### config.mk
export PLATFORM = ihp-sg13g2
export DESIGN_NAME = gate_array_pipe
export DESIGN_NICKNAME = d
export VERILOG_FILES = /design/src/rtl/gate_array_pipe.sv
export SDC_FILE = /design/constraint.sdc
export NUM_CORES = 1
export LEC_CHECK = 0
export ABC_AREA = 1
export BUFFER_PORTS_ARGS = -buffer_cell sg13g2_buf_2
export CAP_MARGIN = 20
export CORE_UTILIZATION = 59
export DETAILED_ROUTE_END_ITERATION = 7
export GPL_TIMING_DRIVEN = 0
export PLACE_DENSITY = 0.84
export SLEW_MARGIN = 15
export SYNTH_ARGS = -nofsm -noshare
export SYNTH_HDL_FRONTEND = slang
export SYNTH_SLANG_ARGS = --single-unit
### constraint.sdc
create_clock -name clk -period 2.4 [get_ports clk]
set_input_delay 0.48 -clock clk [delete_from_list [all_inputs] [get_ports clk]]
set_output_delay 0.48 -clock clk [all_outputs]
set_load 0.02 [all_outputs]
### src/rtl/gate_array_pipe.sv
// Two-stage registered bitwise gate unit (AND/OR/XOR/NAND/NOR/XNOR/NOT a/pass a) with
// valid/ready flow control and a registered reduction output. Optional: GATE_ARRAY_PIPE_STATS_EN.
module gate_array_pipe #(
    parameter int unsigned WIDTH    = 8,
    parameter int unsigned RED_MODE = 0
) (
    input  logic             clk,
    input  logic             rst_n,
    input  logic             in_valid,
    output logic             in_ready,
    input  logic [2:0]       op,
    input  logic [WIDTH-1:0] a,
    input  logic [WIDTH-1:0] b,
    output logic             out_valid,
    input  logic             out_ready,
    output logic [WIDTH-1:0] y,
    output logic             y_red
`ifdef GATE_ARRAY_PIPE_STATS_EN
    ,
    input  logic             clr_cnt,
    output logic [15:0]      beat_cnt
`endif
);

    logic             s1_valid_q;
    logic [2:0]       s1_op_q;
    logic [WIDTH-1:0] s1_a_q;
    logic [WIDTH-1:0] s1_b_q;
    logic             s2_valid_q;
    logic [WIDTH-1:0] y_q;
    logic             y_red_q;
    logic [WIDTH-1:0] y_d;
    logic             y_red_d;
    logic             s1_ready;
    logic             s2_ready;

    assign s2_ready = !s2_valid_q || out_ready;
    assign s1_ready = !s1_valid_q || s2_ready;
    assign in_ready = s1_ready;

    always_comb begin
        y_d = '0;
        case (s1_op_q)
            3'b000: y_d = s1_a_q & s1_b_q;
            3'b001: y_d = s1_a_q | s1_b_q;
            3'b010: y_d = s1_a_q ^ s1_b_q;
            3'b011: y_d = ~(s1_a_q & s1_b_q);
            3'b100: y_d = ~(s1_a_q | s1_b_q);
            3'b101: y_d = ~(s1_a_q ^ s1_b_q);
            3'b110: y_d = ~s1_a_q;
            3'b111: y_d = s1_a_q;
        endcase
    end

    // Reduction taken from the value being registered so y_red always matches y.
    always_comb begin
        y_red_d = &y_d;
        case (RED_MODE)
            1:       y_red_d = |y_d;
            2:       y_red_d = ^y_d;
            default: y_red_d = &y_d;
        endcase
    end

    always_ff @(posedge clk or negedge rst_n) begin
        if (!rst_n) begin
            s1_valid_q <= 1'b0;
            s1_op_q    <= '0;
            s1_a_q     <= '0;
            s1_b_q     <= '0;
        end else if (s1_ready) begin
            s1_valid_q <= in_valid;
            if (in_valid) begin
                s1_op_q <= op;
                s1_a_q  <= a;
                s1_b_q  <= b;
            end
        end
    end

    always_ff @(posedge clk or negedge rst_n) begin
        if (!rst_n) begin
            s2_valid_q <= 1'b0;
            y_q        <= '0;
            y_red_q    <= 1'b0;
        end else if (s2_ready) begin
            s2_valid_q <= s1_valid_q;
            if (s1_valid_q) begin
                y_q     <= y_d;
                y_red_q <= y_red_d;
            end
        end
    end

    assign out_valid = s2_valid_q;
    assign y         = y_q;
    assign y_red     = y_red_q;

`ifdef GATE_ARRAY_PIPE_STATS_EN
    logic [15:0] cnt_q;
    logic [15:0] cnt_d;

    // Clear has priority over a coincident transfer; count saturates.
    always_comb begin
        cnt_d = cnt_q;
        if (clr_cnt)
            cnt_d = '0;
        else if (s2_valid_q && out_ready && (cnt_q != '1))
            cnt_d = cnt_q + 16'd1;
    end

    always_ff @(posedge clk or negedge rst_n) begin
        if (!rst_n)
            cnt_q <= '0;
        else
            cnt_q <= cnt_d;
    end

    assign beat_cnt = cnt_q;
`endif

endmodule
### ihp-sg13g2_excerpts/config.mk
# From ihp-sg13g2/config.mk (excerpt)
# A value set with ?= is a default, which the design's own settings replace.
export DONT_USE_CELLS += \
sg13g2_lgcp_1 \
sg13g2_sighold \
sg13g2_slgcp_1 \
sg13g2_dfrbp_2
export CORE_MARGIN ?= 17.5
export PLACE_DENSITY ?= 0.65
export MIN_ROUTING_LAYER    ?= Metal2
export MAX_ROUTING_LAYER    ?= Metal5
### ihp-sg13g2_excerpts/tech.lef
# From ihp-sg13g2/lef/sg13g2_tech.lef (excerpt)
LAYER Metal1
  TYPE ROUTING ;
  DIRECTION HORIZONTAL ;
  PITCH 0.42 ;
  WIDTH 0.16 ;
END Metal1
LAYER Metal2
  TYPE ROUTING ;
  DIRECTION VERTICAL ;
  PITCH 0.48 ;
  WIDTH 0.20 ;
END Metal2
LAYER Metal3
  TYPE ROUTING ;
  DIRECTION HORIZONTAL ;
  PITCH 0.42 ;
  WIDTH 0.20 ;
END Metal3
LAYER Metal4
  TYPE ROUTING ;
  DIRECTION VERTICAL ;
  PITCH 0.48 ;
  WIDTH 0.20 ;
END Metal4
LAYER Metal5
  TYPE ROUTING ;
  DIRECTION HORIZONTAL ;
  PITCH 0.42 ;
  WIDTH 0.20 ;
END Metal5
# From ihp-sg13g2/lef/sg13g2_stdcell.lef (excerpt)
SITE CoreSite
  CLASS CORE ;
  SIZE 0.48 BY 3.78 ;
END CoreSite
### ihp-sg13g2_excerpts/setRC.tcl
# From ihp-sg13g2/setRC.tcl (excerpt)
# Resistance in kohm and capacitance in pF, per um of wire. Final timing uses extracted values instead.
set_layer_rc -layer Metal2 -resistance 2.53519E-03 -capacitance 1.69121E-04
set_layer_rc -layer Metal3 -resistance 1.54329E-03 -capacitance 1.82832E-04
set_layer_rc -layer Metal4 -resistance 6.31424E-04 -capacitance 1.66454E-04
set_layer_rc -layer Metal5 -resistance 6.84051E-04 -capacitance 8.57431E-05
set_wire_rc -signal -resistance 2.07259E-03 -capacitance 1.73072E-04
set_wire_rc -clock -resistance 2.48603E-03 -capacitance 1.44812E-04
### ihp-sg13g2_excerpts/cells.lib
/* Excerpt of the cell library that the flow read, with its values unchanged. It holds, for a
   selection of cell families, the type with the most total area after synthesis of the first run.
   Some cells of the worst setup path after layout of the first run are included. Delay tables are
   given for some arcs of that path. The other tables are samples, cut to their first index points.
   Other cells, attributes and tables are omitted. */
/* ihp-sg13g2/lib/sg13g2_stdcell_typ_1p20V_25C.lib */
library (sg13g2_stdcell_typ_1p20V_25C) {
  delay_model : table_lookup;
  capacitive_load_unit (1,pf);
  leakage_power_unit : "1pW";
  time_unit : "1ns";
  voltage_unit : "1V";
  nom_temperature : 25;
  nom_voltage : 1.2;
  operating_conditions (sg13g2_stdcell_typ_1p20V_25C) {
    process : 1;
    temperature : 25;
    voltage : 1.2;
  }
  power_lut_template (POWER_7x7ds1) {
    variable_1 : input_transition_time;
    variable_2 : total_output_net_capacitance;
  }
  lu_table_template (TIMING_DELAY_7x7ds1) {
    variable_1 : input_net_transition;
    variable_2 : total_output_net_capacitance;
  }
  power_lut_template (passive_POWER_7x1ds1) {
    variable_1 : input_transition_time;
  }
  cell (sg13g2_buf_1) {
    area : 7.2576;
    pin (X) {
      direction : "output";
      function : "A";
      timing () {
        related_pin : "A";
        timing_sense : positive_unate;
        timing_type : combinational;
        cell_rise (TIMING_DELAY_7x7ds1) {
          index_1 ("0.0186, 0.0966, 0.174, 0.3294, 0.6408, 1.263, 2.5074");
          index_2 ("0.001, 0.0234, 0.039, 0.0648, 0.108, 0.18, 0.3");
          values ( \
            "0.0497009, 0.115315, 0.158891, 0.230819, 0.350969, 0.551218, 0.884669", \
            "0.0829743, 0.149228, 0.192875, 0.26469, 0.385024, 0.585176, 0.91895", \
            "0.103788, 0.170779, 0.214343, 0.286279, 0.406452, 0.606907, 0.940268", \
            "0.132908, 0.202704, 0.246186, 0.317797, 0.437829, 0.63809, 0.971759", \
            "0.172056, 0.249008, 0.292117, 0.363637, 0.483223, 0.683356, 1.01661", \
            "0.224761, 0.315172, 0.358203, 0.429152, 0.5489, 0.747993, 1.08054", \
            "0.295565, 0.406667, 0.45348, 0.525325, 0.64542, 0.845755, 1.1786" \
          );
        }
      }
    }
    pin (A) {
      direction : "input";
      capacitance : 0.00226339;
    }
  }
  cell (sg13g2_dfrbpq_1) {
    area : 48.9888;
    cell_leakage_power : 510.516;
    pin (Q) {
      direction : "output";
      function : "IQ";
    }
    pin (CLK) {
      direction : "input";
      capacitance : 0.00276968;
      internal_power () {
        rise_power (passive_POWER_7x1ds1) {
          index_1 ("0.0186, 0.0966");
          values ( \
            "0.0110468, 0.0106605" \
          );
        }
      }
    }
    pin (D) {
      direction : "input";
      capacitance : 0.00141962;
    }
    pin (RESET_B) {
      direction : "input";
      capacitance : 0.00508666;
    }
    ff (IQ,IQN) {
      clear : "RESET_B'";
      clocked_on : "CLK";
      next_state : "D";
    }
  }
  cell (sg13g2_nand2_1) {
    area : 7.2576;
    cell_leakage_power : 81.2456;
    pin (Y) {
      direction : "output";
      function : "!(A*B)";
      timing () {
        related_pin : "B";
        timing_sense : negative_unate;
        timing_type : combinational;
        cell_fall (TIMING_DELAY_7x7ds1) {
          index_1 ("0.0186, 0.0966, 0.174, 0.3294, 0.6408, 1.263, 2.5074");
          index_2 ("0.001, 0.0234, 0.039, 0.0648, 0.108, 0.18, 0.3");
          values ( \
            "0.0350609, 0.128175, 0.191859, 0.297118, 0.473446, 0.766725, 1.25585", \
            "0.0596944, 0.16506, 0.229528, 0.335047, 0.5114, 0.805367, 1.2942", \
            "0.0739712, 0.196359, 0.264002, 0.370969, 0.547623, 0.84148, 1.33094", \
            "0.0923331, 0.247586, 0.323694, 0.43819, 0.618674, 0.913244, 1.40263", \
            "0.116725, 0.327295, 0.421046, 0.55329, 0.750662, 1.05624, 1.54838", \
            "0.151386, 0.445147, 0.56843, 0.735453, 0.970356, 1.31214, 1.83084", \
            "0.202186, 0.606791, 0.781096, 1.00635, 1.30755, 1.72415, 2.31785" \
          );
        }
      }
      internal_power () {
        related_pin : "B";
        rise_power (POWER_7x7ds1) {
          index_1 ("0.0186, 0.0966");
          index_2 ("0.001, 0.0234, 0.039");
          values ( \
            "0.00191815, 0.00206323, 0.00203896", \
            "0.00176814, 0.00192937, 0.00193448" \
          );
        }
      }
    }
    pin (A) {
      direction : "input";
      capacitance : 0.00288593;
    }
    pin (B) {
      direction : "input";
      capacitance : 0.00297812;
    }
  }
  cell (sg13g2_nor2_1) {
    area : 7.2576;
    cell_leakage_power : 82.9235;
    pin (Y) {
      direction : "output";
      function : "!(A+B)";
    }
    pin (A) {
      direction : "input";
      capacitance : 0.00304068;
    }
    pin (B) {
      direction : "input";
      capacitance : 0.00291906;
    }
  }
}
* Word-level counts from Yosys, hierarchy flattened
Index checks and enable logic that the tools add are counted.
Word-level totals: bits in registers 30, logic and storage cells 30, output and inout bits 11
Operators by class: equality and inequality tests 7, muxes and demuxes 1, bitwise gates (word level) 7, reductions and logical operators 8
Operator list (number):
- $pmux W8 S8 | 1
- $not A8 Y8 | 4
- $eq A3 B3 Y1 const B | 4
- $and A8 B8 Y8 | 1
- $or A8 B8 Y8 | 1
- $reduce_and A8 Y1 | 1
- $xor A8 B8 Y8 | 1
- $eq A3 B2 Y1 const B | 2
- $reduce_and A2 Y1 | 2
- $eq A3 B1 Y1 const B | 1
- $logic_not A3 Y1 | 1
- $logic_not A1 Y1 | 2
- $logic_or A1 B1 Y1 | 2

* Logic depth before layout (Yosys ltp)
Gate-level depths: netlist of the first run.
depth in word-level cells 4, gate-level depth with buffers 11, gate-level depth less buffers 11

* Least setup slack after synthesis of the first run
Ideal clock, no wire load.
kind input to register, from input out_ready, to register s1_b_q[6], setup slack 1.081 ns, arrival time 1.197 ns, library setup time 0.122 ns, buffers on the path 2, data required time 2.278 ns, stages on the path 6, cells stage by stage inv_1 > nand3_1 > nand2_1 > buf_2 > buf_2 > mux2_1
On the way: word-level cells in the longest chain between the ends 3
Ends and longest elaborated chain:
- start, declared | RTL line 15 | input logic out_ready,
- $logic_or A1 B1 Y1 | RTL line 37 | assign s2_ready = !s2_valid_q || out_ready;
- $logic_or A1 B1 Y1 | RTL line 38 | assign s1_ready = !s1_valid_q || s2_ready;
- named net in_ready | RTL line 10 | output logic in_ready,
- $reduce_and A2 Y1 (no line)
- end signal, assigned | RTL line 70 | s1_b_q <= '0;
- end signal, assigned | RTL line 76 | s1_b_q <= b;
- end, declared | RTL line 28 | logic [WIDTH-1:0] s1_b_q;
The timed path passes the listed nets, and every way through them passes these cells. A chain may end at the register's enable or synchronous reset.

* Final worst setup path of the first run
from register s1_op_q[2], to register y_red_q, in the netlist y_red
On the way: word-level cells in the longest chain between the ends 3, elaborated cells on any way between the ends 10
Ends and longest elaborated chain:
- start, declared | RTL line 26 | logic [2:0] s1_op_q;
- start signal, assigned | RTL line 74 | s1_op_q <= op;
- $eq A3 B3 Y1, or another cell as far along | RTL line 43 | case (s1_op_q)
- $pmux W8 S8 (*) | RTL line 43
- $reduce_and A8 Y1 (*) | RTL line 61 | default: y_red_d = &y_d;
- end signal, assigned | RTL line 90 | y_red_q <= y_red_d;
- end, declared | RTL line 31 | logic y_red_q;
Every way passes the cells marked *; elsewhere a longest branch is shown, timed or not.

* Cells and area after synthesis of the first run, for the excerpt's cell types
Instances and area:
- dfrbpq_1 | number 30, area of all instances 1469.7 sq um
- nand2_1 | number 82, area of all instances 595.1 sq um
- nor2_1 | number 36, area of all instances 261.3 sq um
- buf_1 | number 2, area of all instances 14.5 sq um
- types not in the excerpt (18) | number 112, area of all instances 1128.6 sq um
- total | number 262, area of all instances 3469.1 sq um

* Cell delays on the worst setup path of the routed design of the first run
Extracted parasitics: loads include the wires, and delays are computed at the effective capacitance, not at the whole load.
Start of the path: kind register to register, clock arrival at the launching flip-flop 0.2171 ns
Arc by arc:
- dfrbpq_1 | arc CLK -> Q, edges rise -> rise, wire delay to the input 0.0000 ns, input slew 0.0365 ns, load capacitance 0.0377 pF, arc delay 0.2697 ns, arrival at the output 0.4867 ns
- buf_2 | arc A -> X, edges rise -> rise, wire delay to the input 0.0005 ns, input slew 0.1578 ns, load capacitance 0.0149 pF, arc delay 0.1345 ns, arrival at the output 0.6218 ns
- buf_1 | arc A -> X, edges rise -> rise, wire delay to the input 0.0001 ns, input slew 0.0454 ns, load capacitance 0.0450 pF, arc delay 0.1869 ns, arrival at the output 0.8088 ns
- nand2_1 | arc B -> Y, edges rise -> fall, wire delay to the input 0.0005 ns, input slew 0.1881 ns, load capacitance 0.0246 pF, arc delay 0.2062 ns, arrival at the output 1.0155 ns
- o21ai_1 | arc A1 -> Y, edges fall -> rise, wire delay to the input 0.0004 ns, input slew 0.1610 ns, load capacitance 0.0042 pF, arc delay 0.1352 ns, arrival at the output 1.1511 ns
- nor2_1 | arc B -> Y, edges rise -> fall, wire delay to the input 0.0000 ns, input slew 0.0895 ns, load capacitance 0.0073 pF, arc delay 0.0622 ns, arrival at the output 1.2134 ns
- nand2_2 | arc B -> Y, edges fall -> rise, wire delay to the input 0.0001 ns, input slew 0.0417 ns, load capacitance 0.0091 pF, arc delay 0.0444 ns, arrival at the output 1.2578 ns
- nand2_1 | arc B -> Y, edges rise -> fall, wire delay to the input 0.0000 ns, input slew 0.0351 ns, load capacitance 0.0076 pF, arc delay 0.0685 ns, arrival at the output 1.3263 ns
- nor2_2 | arc A -> Y, edges fall -> rise, wire delay to the input 0.0001 ns, input slew 0.0600 ns, load capacitance 0.0085 pF, arc delay 0.0753 ns, arrival at the output 1.4017 ns
- nand2_2 | arc B -> Y, edges rise -> fall, wire delay to the input 0.0001 ns, input slew 0.0542 ns, load capacitance 0.0076 pF, arc delay 0.0596 ns, arrival at the output 1.4614 ns
- nand2_2 | arc A -> Y, edges fall -> rise, wire delay to the input 0.0001 ns, input slew 0.0413 ns, load capacitance 0.0018 pF, arc delay 0.0272 ns, arrival at the output 1.4887 ns
End of the path: arrival time 1.4887 ns, data required time 2.5017 ns, setup slack 1.0130 ns

==> results of run 1 <==
==> kinds of logic after synthesis <==
| family | share of synthesized area (%) |
|---|---|
| and+or+nand+nor | 36.5 |
| buffers and inverters | 6.07 |
| DFF | 42.4 |
| AOI/OAI and AO/OA | 7.17 |
| muxes | 6.28 |
| xor gates and xnor gates | 1.67 |
==> area by class of cell <==
type                    instances  area (µm²)  share of cell area, %
clock buffers                   9         131                   3.27
flip-flops and latches         30        1470                   36.8
inverters                      24         136                   3.41
multi-input cells             201        1790                   44.8
repair buffers                 44         379                   9.50
clock inverters                 2        10.9                  0.273
plain buffers                   7        74.4                   1.86
==> layer usage <==
metal / vias to the layer above / share of wire, %
Metal5: - / 0
Metal4: 0 / 3.4
Metal3: 46 / 44
Metal2: 747 / 52
Metal1: 964 / -
==> path summary, 6_finish.rpt <==
path | start | endpoint | cells after the start
setup / recovery | s1_op_q[2]$_DFFE_PN0P_ | y_red$_DFFE_PN0P_ | 10
hold / removal | y[7]$_DFFE_PN0P_ | y[7]$_DFFE_PN0P_ | 2
setup reg to reg | s1_op_q[2]$_DFFE_PN0P_ | y_red$_DFFE_PN0P_ | 10
hold reg to reg | y[7]$_DFFE_PN0P_ | y[7]$_DFFE_PN0P_ | 2
max in group asynchronous | rst_n | s1_a_q[5]$_DFFE_PN0P_ | 3
min in group asynchronous | rst_n | y[5]$_DFFE_PN0P_ | 2
==> sequential cells by signal, summed over array words and instances, names as in the netlist <==
name / count
s1_op_q: 3
y: 8
s1_valid_q: 1
out_valid: 1
s1_b_q: 8
s1_a_q: 8
y_red: 1
==> worst max-delay path, delay by kind of cell, from the launching register on <==
family          cells  cell delay (ps)
compound gates      1              140
flops               1              270
simple gates        7              550
buf+inv             2              320
==> stage by stage <==
step | utilization [%] | hold slack [ps]
after floorplan | - | 275
after global placement | 68.8 | 287
after detailed placement | 70.2 | 296
after CTS | 72.8 | 307
after global routing | 72.8 | 328
final | 72.8 | 303
==> power by group <==
part           total [mW]  switching [mW]  internal (mW)
Sequential          0.863          0.0500          0.813
Clock               0.258           0.118          0.139
Combinational       0.419           0.241          0.178
Total                1.54           0.409           1.13
==> cells in the mapped netlist <==
cell type,n,share of area [%]
nor2b_1,1,0.26
dfrbpq_1,30,42
nor2_2,5,1.6
nor3_2,3,1.4
o21ai_1,9,2.4
nor3_1,2,0.52
buf_2,4,1.0
inv_1,21,3.3
inv_2,3,0.63
nand2_2,6,1.9
nand2_1,82,17
a21o_1,1,0.37
buf_8,1,0.68
nand2b_1,7,1.8
nor2_1,36,7.5
a21oi_1,17,4.4
nand3_1,15,3.9
xnor2_1,3,1.3
nor2b_2,1,0.37
xor2_1,1,0.42
buf_1,2,0.42
mux2_1,12,6.3
==> layout by cell type, fill, tap and decap left out, types with 5 or more instances in the layout <==
master,instances
nand2b_1,7
inv_1,23
buf_1,13
buf_4,9
dfrbpq_1,30
mux2_1,12
nor2_2,5
o21ai_1,9
buf_2,37
nand2_1,82
nand2_2,6
a21oi_1,17
nor2_1,36
nand3_1,15
==> out/results.tsv, run 1 <==
metric	value	unit
status	finished clean	
wl_per_cell	20.9	µm
taps	0	
skew	4.23	ps
viasPerCell	5.54	
grtUsagemetal4	0	%
cp_slowest_stage_delay	270	ps
dp.cells	306	
num_rows	19	
crit_top_cell	nand2_2	
die_h	112	µm
postCtsSetupRepairBufs	0	
cts_made_buffers	9	
synthesis.area	3470	µm²
synth_cell_types	22	
path_cells	buf_2 > buf_1 > nand2_1 > o21ai_1 > nor2_1 > nand2_2 > nand2_1 > nor2_2 > nand2_2 > nand2_2	
finalCriticalPeriod	1390	ps
cts_tree	done	
clock-sinks	30	
hold_viol_final	0	
reg2reg_slack	1010	ps
slew_violations	0	
metal2_length	3460	µm
worstPathMaxFanout	8	
dpl-instance-area	3850	µm²
pre_cts_ws	910	ps
post-route-drc-count	0	
dr.pass1.iters	4	
syn_area_per_cell	13.2	µm²
wl_metal3	2940	µm
crit_arrival	1490	ps
grt_pass1_wl	10900	µm
drv_fanout	0	
syn-num-nets	285	
insertion_delay	220	ps
tns	0	ps
setup_viol	0	
syn_inst	262	
grt_pass1_vias	1742	
synth_warnings	1	
ir_drop	0.00397	V
synth_seq_cells	30	
critPathLaunchType	flop	
start_util	63.3	%
antenna_found_initial	0	
crit_type	reg2reg	
htree_levels	3	
layout-drive-gt1-share	20.5	%
clockBufferDepth	2	
hold_buffers	0	
ctsResizeCount	0	
overflow	0	
cp.required	2500	ps
p_per_area	386	nW/µm²
ios	34	
layout.nets	340	
vias	1757	
hold_path.class	reg2reg	
max_cap_violations	0	
die_x	112	µm
route.metal4.wl	226	µm
fin_ws	1010	ps
gp_congestion	0.486	
dieArea	12500	µm²
ys_seq_area_share	42.4	%
coreArea	5480	µm²
fin_crit_sh	57.8	%
grt_max_degree	9	
metal3_usage	12.8	%
worstMarginPinSlew	251	ps
critPathSlowestCell	dfrbpq_1	
port_buffers	33	
grt-busiest-layer	Metal2	
dpl.hpwl	5190	µm
final_cells	317	
dr.first_iter.drc_count	159	
n_fill_cell	265	
grt_usage	8.04	%
cts_root_buffer	buf_4	
p_leak	116	nW
antenna_left	0	
p_total	1.54	mW
max_freq	721	MHz
grt_setup_unrepaired	no	
area_growth	15.0	%
end_kind	flop	
design_area	3990	µm²
antennaDiodeCount	0	
clk_pin_slew_worst_paths	40	ps
grt_util_metal2	20.3	%
wl	6630	µm
maxSlewHeadroom	90.0	%
Note: power is estimated with default switching activity, not from simulation.
==> run 2: changes to the inputs <==
--- a/config.mk
+++ b/config.mk
@@ -5,13 +5,13 @@
 export SDC_FILE = /design/constraint.sdc
 export NUM_CORES = 1
 export LEC_CHECK = 0
-export ABC_AREA = 1
+export ABC_AREA = 0
 export BUFFER_PORTS_ARGS = -buffer_cell sg13g2_buf_2
 export CAP_MARGIN = 20
-export CORE_UTILIZATION = 59
+export CORE_UTILIZATION = 51
 export DETAILED_ROUTE_END_ITERATION = 7
 export GPL_TIMING_DRIVEN = 0
-export PLACE_DENSITY = 0.84
+export PLACE_DENSITY = 0.77
 export SLEW_MARGIN = 15
 export SYNTH_ARGS = -nofsm -noshare
 export SYNTH_HDL_FRONTEND = slang
==> constraint.sdc (replaced) <==
create_clock -name clk -period 1.2 [get_ports clk]
set_input_delay 0.24 -clock clk [delete_from_list [all_inputs] [get_ports clk]]
set_output_delay 0.24 -clock clk [all_outputs]
set_load 0.02 [all_outputs]
==> out/results.tsv, run 2 <==
metric	value	unit
status	finished clean	
synthesis.area	3280	µm²
pre_cts_ws	-465	ps
cp.required	1300	ps
synthTopCellsByArea	dfrbpq_1 45%, mux2_1 10%, nand3b_1 7.0%	
area_growth	28.9	%
grtUsagemetal4	0	%
antenna_found_initial	0	
slew_violations	0	
synth_seq_cells	30	
synth_warnings	1	
taps	0	
p_int	2.39	mW
num_rows	20	
dpl-instance-area	3690	µm²
mostFrequentLayoutCells	34 x buf_2, 29 x dfrbpq_1, 23 x buf_1	
cts_made_buffers	9	
fin_crit_sh	99.2	%
maxSlewHeadroom	90.8	%
clock_power_share	16.1	%
p_leak	148	nW
critPathLaunchType	flop	
layout.nets	276	
setup_viol	0	
clockBufferDepth	2	
antenna_left	0	
antennaDiodeCount	0	
wl_per_cell	27.8	µm
clock-sinks	30	
skew	3.87	ps
synth_top_area_cell	dfrbpq_1	
insertion_delay	220	ps
coreArea	6020	µm²
synth.most_common_cell	dfrbpq_1	
hold_path.class	in2reg	
fin_ws	9.13	ps
ys_seq_area_share	44.8	%
layout_commonest_cell	buf_2	
max_freq	840	MHz
p_sw	0.777	mW
combPwrFrac	30.3	%
p_total	3.17	mW
die_x	115	µm
max_cap_violations	0	
grt_pass1_wl	10900	µm
ys_dominant_reg_cell	dfrbpq_1	
finalCriticalPeriod	1190	ps
hold_viol_final	0	
start_util	54.5	%
synth_cell_types	25	
p_seq_share	53.7	%
vias	1642	
syn_area_per_cell	18.3	µm²
grt_usage	7.45	%
viasPerCell	6.49	
crit_arrival	1290	ps
overflow	0	
dr.first_iter.drc_count	139	
switching_share	24.5	%
grt_pass1_vias	1631	
dpl.hpwl	4970	µm
cts_tree	done	
ir_drop	0.00427	V
synth_top_area_share	44.8	%
htree_levels	3	
port_buffers	33	
grt_max_degree	9	
post-route-drc-count	0	
gp_congestion	0.491	
grt-busiest-layer	Metal2	
grt_setup_unrepaired	yes	
clk_pin_slew_worst_paths	40	ps
synth_common_cells	30 x dfrbpq_1, 19 x mux2_1, 18 x nand3b_1	
die_h	115	µm
end_kind	flop	
grt_util_metal2	21.1	%
metal3_usage	10.2	%
worstPathMaxFanout	8	
ios	34	
layout-drive-gt1-share	24.9	%
cts_root_buffer	buf_4	
worstMarginPinSlew	231	ps
design_area	4230	µm²
dr.pass1.iters	4	
dieArea	13300	µm²
syn_inst	179	
p_per_area	748	nW/µm²
drv_fanout	0	
wl	7020	µm
crit_type	reg2reg	
tns	0	ps
syn-num-nets	202	
run 2: changes by cell type in the layout (fill, tap and decap cells not counted), sizes merged, moves of 6 or more:
| cell | change |
|---|---|
| xor2 | +7 |
| o21ai | +7 |
| inv | -21 |
| a221oi | +8 |
| a21o | +6 |
| nand3b | +18 |
| nor2 | -32 |
| buf | +23 |
| nand2 | -77 |
| nor4 | +7 |
| mux2 | +7 |
| nand3 | -8 |
| nor2b | +6 |
| a21oi | -10 |
run 2: final cells by class:
cell class	instances	area, µm²
Sequential cell	30	1470
Buffer	10	196
Multi-Input combinational cell	135	1580
Clock buffer	9	131
Timing Repair Buffer	64	824
Inverter	3	16.3
Fill cell	279	1790
Clock inverter	2	10.9
run 2: critical path: stages, from the launching register on:
cell and delay (ps):
dfrbpq_2 210, buf_16 90, buf_8 80, buf_16 70, a221oi_1 150, nand3_1 170, or4_1 220, o21ai_1 80
run 2: what timing repair did:
item | CTS | global route
setup buffers | 16 | 6
endpoints found under the setup margin | 19 | 14
resized for setup | 32 | 7
pin swaps | 15 | 13
hold buffers | 0 | 0
endpoints found under the hold margin | 0 | 0
run 2: kinds of logic (layout without fill, tap and decap cells):
family	count (synthesis)	in the layout	synth area share (%)
xor+xnor	8	8	3.54
simple gates	70	70	21.5
buf+inv	14	88	7.13
compound gates	38	38	12.6
mux	19	19	10.5
flops	30	30	44.8
run 2: power groups by stage:
stage | Sequential (mW) | Clock, mW | Combinational [mW]
floorplan | 1.73 | 0 | 0.463
global placement | 1.69 | 0 | 0.691
detailed placement | 1.71 | 0 | 0.744
CTS | 1.70 | 0.525 | 0.897
global route | 1.72 | 0.573 | 1.04
finish | 1.70 | 0.509 | 0.959
run 2: routing by layer:
| layer | wire length, µm | vias to the layer above | share of wire, % |
|---|---|---|---|
| Metal5 | 36 | - | 0.51 |
| Metal4 | 258 | 3 | 3.7 |
| Metal3 | 2730 | 63 | 39 |
| Metal2 | 4000 | 741 | 57 |
| Metal1 | - | 835 | - |
run 2: final timing paths:
kind / start / to / slack [ps] / cells past startpoint
setup reg to reg: s1_op_q[2]$_DFFE_PN0P_ / y_red$_DFFE_PN0P_ / 9 / 7
hold / removal: in_valid / s1_valid_q$_DFFE_PN0P_ / 180 / 2
max in group asynchronous: rst_n / y[2]$_DFFE_PN0P_ / 360 / 4
min in group asynchronous: rst_n / s1_op_q[0]$_DFFE_PN0P_ / 340 / 2
setup / recovery: s1_op_q[2]$_DFFE_PN0P_ / y_red$_DFFE_PN0P_ / 9 / 7
hold reg to reg: y[2]$_DFFE_PN0P_ / y[2]$_DFFE_PN0P_ / 280 / 2
run 2: stage by stage:
step                hold slack [ps]  util [%]  instances
floorplan                       282         -        179
global placement                270      59.5        212
detailed placement              276      61.3        227
CTS                             169      68.4        253
global route                    161      70.3        253
finish                          182      70.3        253
